**config.mk**
```make
export PLATFORM = ihp-sg13g2
export DESIGN_NAME = mem_arbiter_flat
export DESIGN_NICKNAME = d
export VERILOG_FILES = /design/src/rtl/mem_arbiter_if.sv /design/src/rtl/mem_arbiter.sv /design/src/flat_wrapper.sv
export SDC_FILE = /design/constraint.sdc
export NUM_CORES = 1
export LEC_CHECK = 0
export BUFFER_PORTS_ARGS = -buffer_cell sg13g2_buf_2
export CAP_MARGIN = 10
export CORE_MARGIN = 20
export CORE_UTILIZATION = 40
export DETAILED_ROUTE_END_ITERATION = 8
export GPL_ROUTABILITY_DRIVEN = 0
export PLACE_DENSITY = 0.74
export RECOVER_POWER = 50
export REMOVE_ABC_BUFFERS = 1
export SETUP_SLACK_MARGIN = 0.1
export SLEW_MARGIN = 15
export SYNTH_ARGS = -nofsm -noshare
export SYNTH_HDL_FRONTEND = slang
export SYNTH_SLANG_ARGS = --single-unit
```
**constraint.sdc**
```tcl
create_clock -name clk -period 1 [get_ports clk]
set_clock_uncertainty 0.15 [all_clocks]
set_input_delay 0.05 -clock clk [delete_from_list [all_inputs] [get_ports clk]]
set_output_delay 0.05 -clock clk [all_outputs]
set_load 0.05 [all_outputs]
```
**src/rtl/mem_arbiter_if.sv**
```systemverilog
`default_nettype none
// ============================================================================
//  Module      : mem_arbiter_if
//  Description : Bundle of the instruction-port, data-port and physical
//                memory-port signals around mem_arbiter.
//                slave  modport : arbiter view (takes requests, drives pmem_*)
//                master modport : environment view (core stages + memory)
//  Ports       : i_read/i_address/i_rdata/i_resp          - fetch port
//                d_read/d_write/d_address/d_wdata/
//                d_byte_enable/d_rdata/d_resp              - data port
//                pmem_read/pmem_write/pmem_address/
//                pmem_wdata/pmem_byte_enable/pmem_rdata/
//                pmem_resp                                 - physical port
//  Revision    : 1.0  initial release
// ============================================================================
interface mem_arbiter_if #(
    parameter int ADDR_W = 16,
    parameter int DATA_W = 16,
    parameter int MASK_W = 2
);
    // instruction port
    logic              i_read;
    logic [ADDR_W-1:0] i_address;
    logic [DATA_W-1:0] i_rdata;
    logic              i_resp;
    // data port
    logic              d_read;
    logic              d_write;
    logic [ADDR_W-1:0] d_address;
    logic [DATA_W-1:0] d_wdata;
    logic [MASK_W-1:0] d_byte_enable;
    logic [DATA_W-1:0] d_rdata;
    logic              d_resp;
    // physical memory port
    logic              pmem_read;
    logic              pmem_write;
    logic [ADDR_W-1:0] pmem_address;
    logic [DATA_W-1:0] pmem_wdata;
    logic [MASK_W-1:0] pmem_byte_enable;
    logic [DATA_W-1:0] pmem_rdata;
    logic              pmem_resp;

    modport slave (
        input  i_read, i_address,
        output i_rdata, i_resp,
        input  d_read, d_write, d_address, d_wdata, d_byte_enable,
        output d_rdata, d_resp,
        output pmem_read, pmem_write, pmem_address, pmem_wdata, pmem_byte_enable,
        input  pmem_rdata, pmem_resp
    );

    modport master (
        output i_read, i_address,
        input  i_rdata, i_resp,
        output d_read, d_write, d_address, d_wdata, d_byte_enable,
        input  d_rdata, d_resp,
        input  pmem_read, pmem_write, pmem_address, pmem_wdata, pmem_byte_enable,
        output pmem_rdata, pmem_resp
    );
endinterface
`default_nettype wire

```
**src/rtl/mem_arbiter.sv**
```systemverilog
`default_nettype none
// ============================================================================
//  Module      : mem_arbiter
//  Description : Two-port to one-port memory arbiter. Serialises instruction
//                fetch reads and data reads/writes onto one physical memory
//                port, one transaction in flight, alternating on conflict.
//  Ports       : clk   - clock, all state on rising edge
//                reset - asynchronous active-high reset
//                bus   - mem_arbiter_if.slave (fetch, data and pmem ports)
//  Revision    : 1.0  initial release
// ============================================================================
module mem_arbiter #(
    parameter int ADDR_W  = 16,
    parameter int DATA_W  = 16,
    parameter int MASK_W  = 2,
    parameter bit D_FIRST = 1'b1
) (
    input  wire logic     clk,
    input  wire logic     reset,
    mem_arbiter_if.slave  bus
);

    localparam logic [1:0] c_ST_IDLE    = 2'd0;
    localparam logic [1:0] c_ST_SERVE_I = 2'd1;
    localparam logic [1:0] c_ST_SERVE_D = 2'd2;

    localparam logic c_GRANT_I = 1'b0;
    localparam logic c_GRANT_D = 1'b1;
    // last_grant starts on the port that should LOSE the first conflict
    localparam logic c_LAST_RESET = D_FIRST ? c_GRANT_I : c_GRANT_D;

    logic [1:0]        r_state;
    logic [1:0]        w_next_state;
    logic              r_last_grant;

    logic              r_pmem_read;
    logic              r_pmem_write;
    logic [ADDR_W-1:0] r_pmem_address;
    logic [DATA_W-1:0] r_pmem_wdata;
    logic [MASK_W-1:0] r_pmem_byte_enable;

    logic              w_idle;
    logic              w_d_req;
    logic              w_grant_i;
    logic              w_grant_d;
    logic              w_done;

    assign w_idle  = (r_state == c_ST_IDLE);
    assign w_d_req = bus.d_read | bus.d_write;

    // On conflict the port that did not win last time is granted.
    assign w_grant_d = w_idle & w_d_req &
                       (~bus.i_read | (r_last_grant == c_GRANT_I));
    assign w_grant_i = w_idle & bus.i_read &
                       (~w_d_req | (r_last_grant == c_GRANT_D));

    // pmem_resp only counts while a transaction is outstanding
    assign w_done = ~w_idle & bus.pmem_resp;

    // ------------------------------------------------------------------
    // State register
    // ------------------------------------------------------------------
    always_ff @(posedge clk or posedge reset) begin
        if (reset) begin
            r_state <= c_ST_IDLE;
        end else begin
            r_state <= w_next_state;
        end
    end

    // ------------------------------------------------------------------
    // Next-state logic
    // ------------------------------------------------------------------
    always_comb begin
        w_next_state = r_state;
        case (r_state)
            c_ST_IDLE: begin
                if (w_grant_d) begin
                    w_next_state = c_ST_SERVE_D;
                end else if (w_grant_i) begin
                    w_next_state = c_ST_SERVE_I;
                end
            end
            c_ST_SERVE_I,
            c_ST_SERVE_D: begin
                if (bus.pmem_resp) begin
                    w_next_state = c_ST_IDLE;
                end
            end
            default: w_next_state = c_ST_IDLE;
        endcase
    end

    // ------------------------------------------------------------------
    // Output logic: completion is routed combinationally to the owner
    // ------------------------------------------------------------------
    always_comb begin
        bus.i_resp  = 1'b0;
        bus.i_rdata = {DATA_W{1'b0}};
        bus.d_resp  = 1'b0;
        bus.d_rdata = {DATA_W{1'b0}};
        case (r_state)
            c_ST_SERVE_I: begin
                if (bus.pmem_resp) begin
                    bus.i_resp  = 1'b1;
                    bus.i_rdata = bus.pmem_rdata;
                end
            end
            c_ST_SERVE_D: begin
                if (bus.pmem_resp) begin
                    bus.d_resp  = 1'b1;
                    bus.d_rdata = bus.pmem_rdata;
                end
            end
            default: ;
        endcase
    end

    // ------------------------------------------------------------------
    // Physical port registers: captured on the grant edge and held for
    // the whole transaction, so requestor changes mid-flight are ignored.
    // ------------------------------------------------------------------
    always_ff @(posedge clk or posedge reset) begin
        if (reset) begin
            r_pmem_read        <= 1'b0;
            r_pmem_write       <= 1'b0;
            r_pmem_address     <= {ADDR_W{1'b0}};
            r_pmem_wdata       <= {DATA_W{1'b0}};
            r_pmem_byte_enable <= {MASK_W{1'b0}};
            r_last_grant       <= c_LAST_RESET;
        end else if (w_grant_d) begin
            // write has priority when both data strobes are high
            r_pmem_read        <= bus.d_read & ~bus.d_write;
            r_pmem_write       <= bus.d_write;
            r_pmem_address     <= bus.d_address;
            r_pmem_wdata       <= bus.d_wdata;
            r_pmem_byte_enable <= bus.d_byte_enable;
            r_last_grant       <= c_GRANT_D;
        end else if (w_grant_i) begin
            r_pmem_read        <= 1'b1;
            r_pmem_write       <= 1'b0;
            r_pmem_address     <= bus.i_address;
            r_pmem_wdata       <= {DATA_W{1'b0}};
            r_pmem_byte_enable <= {MASK_W{1'b0}};
            r_last_grant       <= c_GRANT_I;
        end else if (w_done) begin
            r_pmem_read        <= 1'b0;
            r_pmem_write       <= 1'b0;
        end
    end

    assign bus.pmem_read        = r_pmem_read;
    assign bus.pmem_write       = r_pmem_write;
    assign bus.pmem_address     = r_pmem_address;
    assign bus.pmem_wdata       = r_pmem_wdata;
    assign bus.pmem_byte_enable = r_pmem_byte_enable;

endmodule
`default_nettype wire

```
**src/flat_wrapper.sv**
```systemverilog
// flat-port wrapper written by rule: the top's interface ports become plain ports
module mem_arbiter_flat 
#(
    parameter int ADDR_W  = 16,
    parameter int DATA_W  = 16,
    parameter int MASK_W  = 2,
    parameter bit D_FIRST = 1'b1
)
  (clk, reset, bus_i_read, bus_i_address, bus_i_rdata, bus_i_resp, bus_d_read, bus_d_write, bus_d_address, bus_d_wdata, bus_d_byte_enable, bus_d_rdata, bus_d_resp, bus_pmem_read, bus_pmem_write, bus_pmem_address, bus_pmem_wdata, bus_pmem_byte_enable, bus_pmem_rdata, bus_pmem_resp);
  mem_arbiter_if #(.ADDR_W(ADDR_W), .DATA_W(DATA_W), .MASK_W(MASK_W)) bus_i ();
  input  wire logic clk;
  input  wire logic reset;
  input wire logic [$bits(bus_i.i_read)-1:0] bus_i_read;
  input wire logic [$bits(bus_i.i_address)-1:0] bus_i_address;
  output wire logic [$bits(bus_i.i_rdata)-1:0] bus_i_rdata;
  output wire logic [$bits(bus_i.i_resp)-1:0] bus_i_resp;
  input wire logic [$bits(bus_i.d_read)-1:0] bus_d_read;
  input wire logic [$bits(bus_i.d_write)-1:0] bus_d_write;
  input wire logic [$bits(bus_i.d_address)-1:0] bus_d_address;
  input wire logic [$bits(bus_i.d_wdata)-1:0] bus_d_wdata;
  input wire logic [$bits(bus_i.d_byte_enable)-1:0] bus_d_byte_enable;
  output wire logic [$bits(bus_i.d_rdata)-1:0] bus_d_rdata;
  output wire logic [$bits(bus_i.d_resp)-1:0] bus_d_resp;
  output wire logic [$bits(bus_i.pmem_read)-1:0] bus_pmem_read;
  output wire logic [$bits(bus_i.pmem_write)-1:0] bus_pmem_write;
  output wire logic [$bits(bus_i.pmem_address)-1:0] bus_pmem_address;
  output wire logic [$bits(bus_i.pmem_wdata)-1:0] bus_pmem_wdata;
  output wire logic [$bits(bus_i.pmem_byte_enable)-1:0] bus_pmem_byte_enable;
  input wire logic [$bits(bus_i.pmem_rdata)-1:0] bus_pmem_rdata;
  input wire logic [$bits(bus_i.pmem_resp)-1:0] bus_pmem_resp;
  assign bus_i.i_read = bus_i_read;
  assign bus_i.i_address = bus_i_address;
  assign bus_i_rdata = bus_i.i_rdata;
  assign bus_i_resp = bus_i.i_resp;
  assign bus_i.d_read = bus_d_read;
  assign bus_i.d_write = bus_d_write;
  assign bus_i.d_address = bus_d_address;
  assign bus_i.d_wdata = bus_d_wdata;
  assign bus_i.d_byte_enable = bus_d_byte_enable;
  assign bus_d_rdata = bus_i.d_rdata;
  assign bus_d_resp = bus_i.d_resp;
  assign bus_pmem_read = bus_i.pmem_read;
  assign bus_pmem_write = bus_i.pmem_write;
  assign bus_pmem_address = bus_i.pmem_address;
  assign bus_pmem_wdata = bus_i.pmem_wdata;
  assign bus_pmem_byte_enable = bus_i.pmem_byte_enable;
  assign bus_i.pmem_rdata = bus_pmem_rdata;
  assign bus_i.pmem_resp = bus_pmem_resp;
  mem_arbiter #(.ADDR_W(ADDR_W), .DATA_W(DATA_W), .MASK_W(MASK_W), .D_FIRST(D_FIRST)) u_core (.clk(clk), .reset(reset), .bus(bus_i));
endmodule
```
==> metrics <==
status=complete, but fails checks; failing checks=setup timing; Die X=136 µm; synthesized area per cell=15.9 µm²; max cap viols=0; Max Fanout on Critical Path=7; final hold violations=0; Sequential Power Share=36.0%; core footprint=8670 µm²; initial antenna violation count=0; Worst-path clk slew=0.05 ns; DP Wirelength=8880 µm; chip height=136 µm; Tot Pwr=9.29 mW; Yosys top cell area share=51.9%; Critical-path top delay cell=dfrbpq_1; most common library cells after synthesis=dfrbpq_1 (39), nand2_1 (39), inv_1 (37), and2_1 (32), o21ai_1 (22); warnings from Yosys=1; Residual DRC=0; Area contributors post-synth=dfrbpq_1 (52%), and2_1 (7.9%), nand2_1 (7.7%), inv_1 (5.5%), o21ai_1 (5.4%); worst hold-check path type=input port to asynchronous set/reset pin; reg2reg start=u_core.r_state[1]; post-route ant nets=0; pin count of the biggest net entering global routing=9; Startpoint Class=flop; Root Buffer=buf_4; max-fanout violation count=0; DR vias/cell=5.57; sw frac=roughly two fifths; WP data required=0.80 ns; Post-Syn Instances=~230; first-pass GRT wire length=~20000 µm; fmax=around 0.80 GHz; power share of the combinational group=56.8%; IO buf count=141; total wire length=14300 µm; n_taps=0; WL/cell=30.0 µm; Antenna Cells=0; #FFs+latches synth=39; share of post-route cells with drive strength above 1=48.4%; slew of the pin with the lowest slew margin=0.255 ns; grt ovf=0; PwrDens=about 1300 nW/µm²; io pins=142; crit path DAT=between 1 and 1.5 ns; First DRT Iteration DRCs=128; CTS Sinks=39; Setup Crit Path Kind=flop to primary output; Worst VDD drop=12000 µV; Initial Util=42.5%; Cells after DPL=404; area leader, netlist=dfrbpq_1; GRT Util Overall=10.3%; Tcrit/Tclk final=125%; Pleak=197 nW; Max transition margin=89.8%; drt pass-1 iters=4; Int Power=5.75 mW; Vias=2647; worst skew pair latency=between 0.2 and 0.25 ns; Longest Clk Path Bufs=2; crit path capture type=primary output; Final Critical Period=between 1 and 1.5 ns; critical-path cell list=buf_2 > nand2_2 > nor2_2 > buf_8 > buf_1 > buf_16; H-tree level count=3; CTS tree=done; NetSw=roughly 3.5 mW; crit path buf inv count=4; final cell count without fillers=about 480; CP peak stage delay=0.19 ns; Final WS setup=-0.253 ns; clock network fraction of design power=under 10%; total CTS buffers=9; RSZ-0062 raised after global routing=true; Post-Syn Area=3690 µm²; Final Max Tran Viols=0; row count=24; Placement Cell Area=5150 µm²; via count of the first global-routing pass=2676; design area=7140 µm²; top_reg_cell synth=dfrbpq_1; die area=between 15000 and 20000 µm²; Final nets=about 550; Setup violations, final=71; post-synthesis sequential area ratio=51.9%; CP delay by family, top=buffers and inverters; Syn-to-layout area delta=93.8%; CP Launch Point=u_core.r_state[1]; Yosys cell types=21
-- metal layers --
metal | wire [µm] | share of wire, % | GRT usage, % | up-vias
Metal2 | 7410 | 52 | 26.8 | 1254
Metal4 | 979 | 6.9 | 0.827 | 0
Metal3 | 5860 | 41 | 15.0 | 129
Metal5 | 0 | 0 | 0 | -
Metal1 | - | - | - | 1264
-- placed cells by master (no fill, tap or decap), drive strengths merged, types with 2 or more instances in the layout --
cell,n
nand2,39
dlygate4sd3,53
inv,38
nand3,3
dfrbpq,39
and2,32
a22oi,17
nor3,2
o21ai,22
or2,2
nor2,5
a21oi,16
buf,203
-- flip-flops by register name, summed over array words and instances, names as in the netlist --
signal / count
u_core.r_last_grant: 1
u_core.r_state: 2
u_core.bus.pmem_write: 1
u_core.bus.pmem_read: 1
u_core.bus.pmem_address: 16
u_core.bus.pmem_wdata: 16
u_core.bus.pmem_byte_enable: 2
-- power by group through the flow --
stage / Combinational (mW) / Clock (mW) / Sequential (mW)
global route: 5.53 / 0.738 / 3.38
detailed placement: 3.85 / 0 / 3.34
CTS: 5.01 / 0.684 / 3.33
global placement: 3.79 / 0 / 3.33
finish: 5.28 / 0.672 / 3.34
floorplan: 1.34 / 0 / 4.36
-- stage by stage --
stage               utilization [%]  setup TNS [ns]  setup WS [ns]  hold WS [ns]
global route                   82.4          -14.82         -0.314        0.0108
finish                         82.4          -11.24         -0.253       0.00720
global placement               59.4          -0.200        -0.0268        0.0664
CTS                            81.9           -6.41         -0.172        0.0118
floorplan                         -          -42.59         -0.940       -0.0180
detailed placement             59.4          -0.707        -0.0607        0.0698
-- worst paths after layout --
kind	to	slack, ns	depth (start not counted)
worst max-delay path	bus_d_resp	-0.25	6
max in group asynchronous	u_core.bus.pmem_byte_enable[1]	0.15	4
min in group clk	u_core.bus.pmem_read	0.03	5
worst min-delay path	u_core.r_state[1]	0.007	2
worst max register to register	u_core.bus.pmem_address[9]	-0.19	7
worst min register to register	u_core.bus.pmem_wdata[10]	0.14	2
-- final cells by class --
class	instances	area (µm²)
timing repair buffer	247	3470
sequential	39	1910
fill	285	1520
multi-input combinational	142	1430
inverter	37	203
clock buffer	9	131
clock inverter	1	5.44
-- logic make-up (layout without fill, tap and decap cells) --
logic type / Yosys count / in the layout / share of synthesized area [%]
compound gates: 56 / 56 / 14.7
buf+inv: 51 / 294 / 13.7
flops: 39 / 39 / 51.9
mux: 1 / 1 / 0.492
simple gates: 85 / 85 / 19.3
-- timing repair --
action	in CTS	in global routing
endpoints found under the setup margin	70	72
setup buffers	5	3
resized for setup	133	20
pin swaps	74	20
endpoints found under the hold margin	39	0
hold buffers	53	0
cloned	0	0
Note: power is estimated with default switching activity, not from simulation.
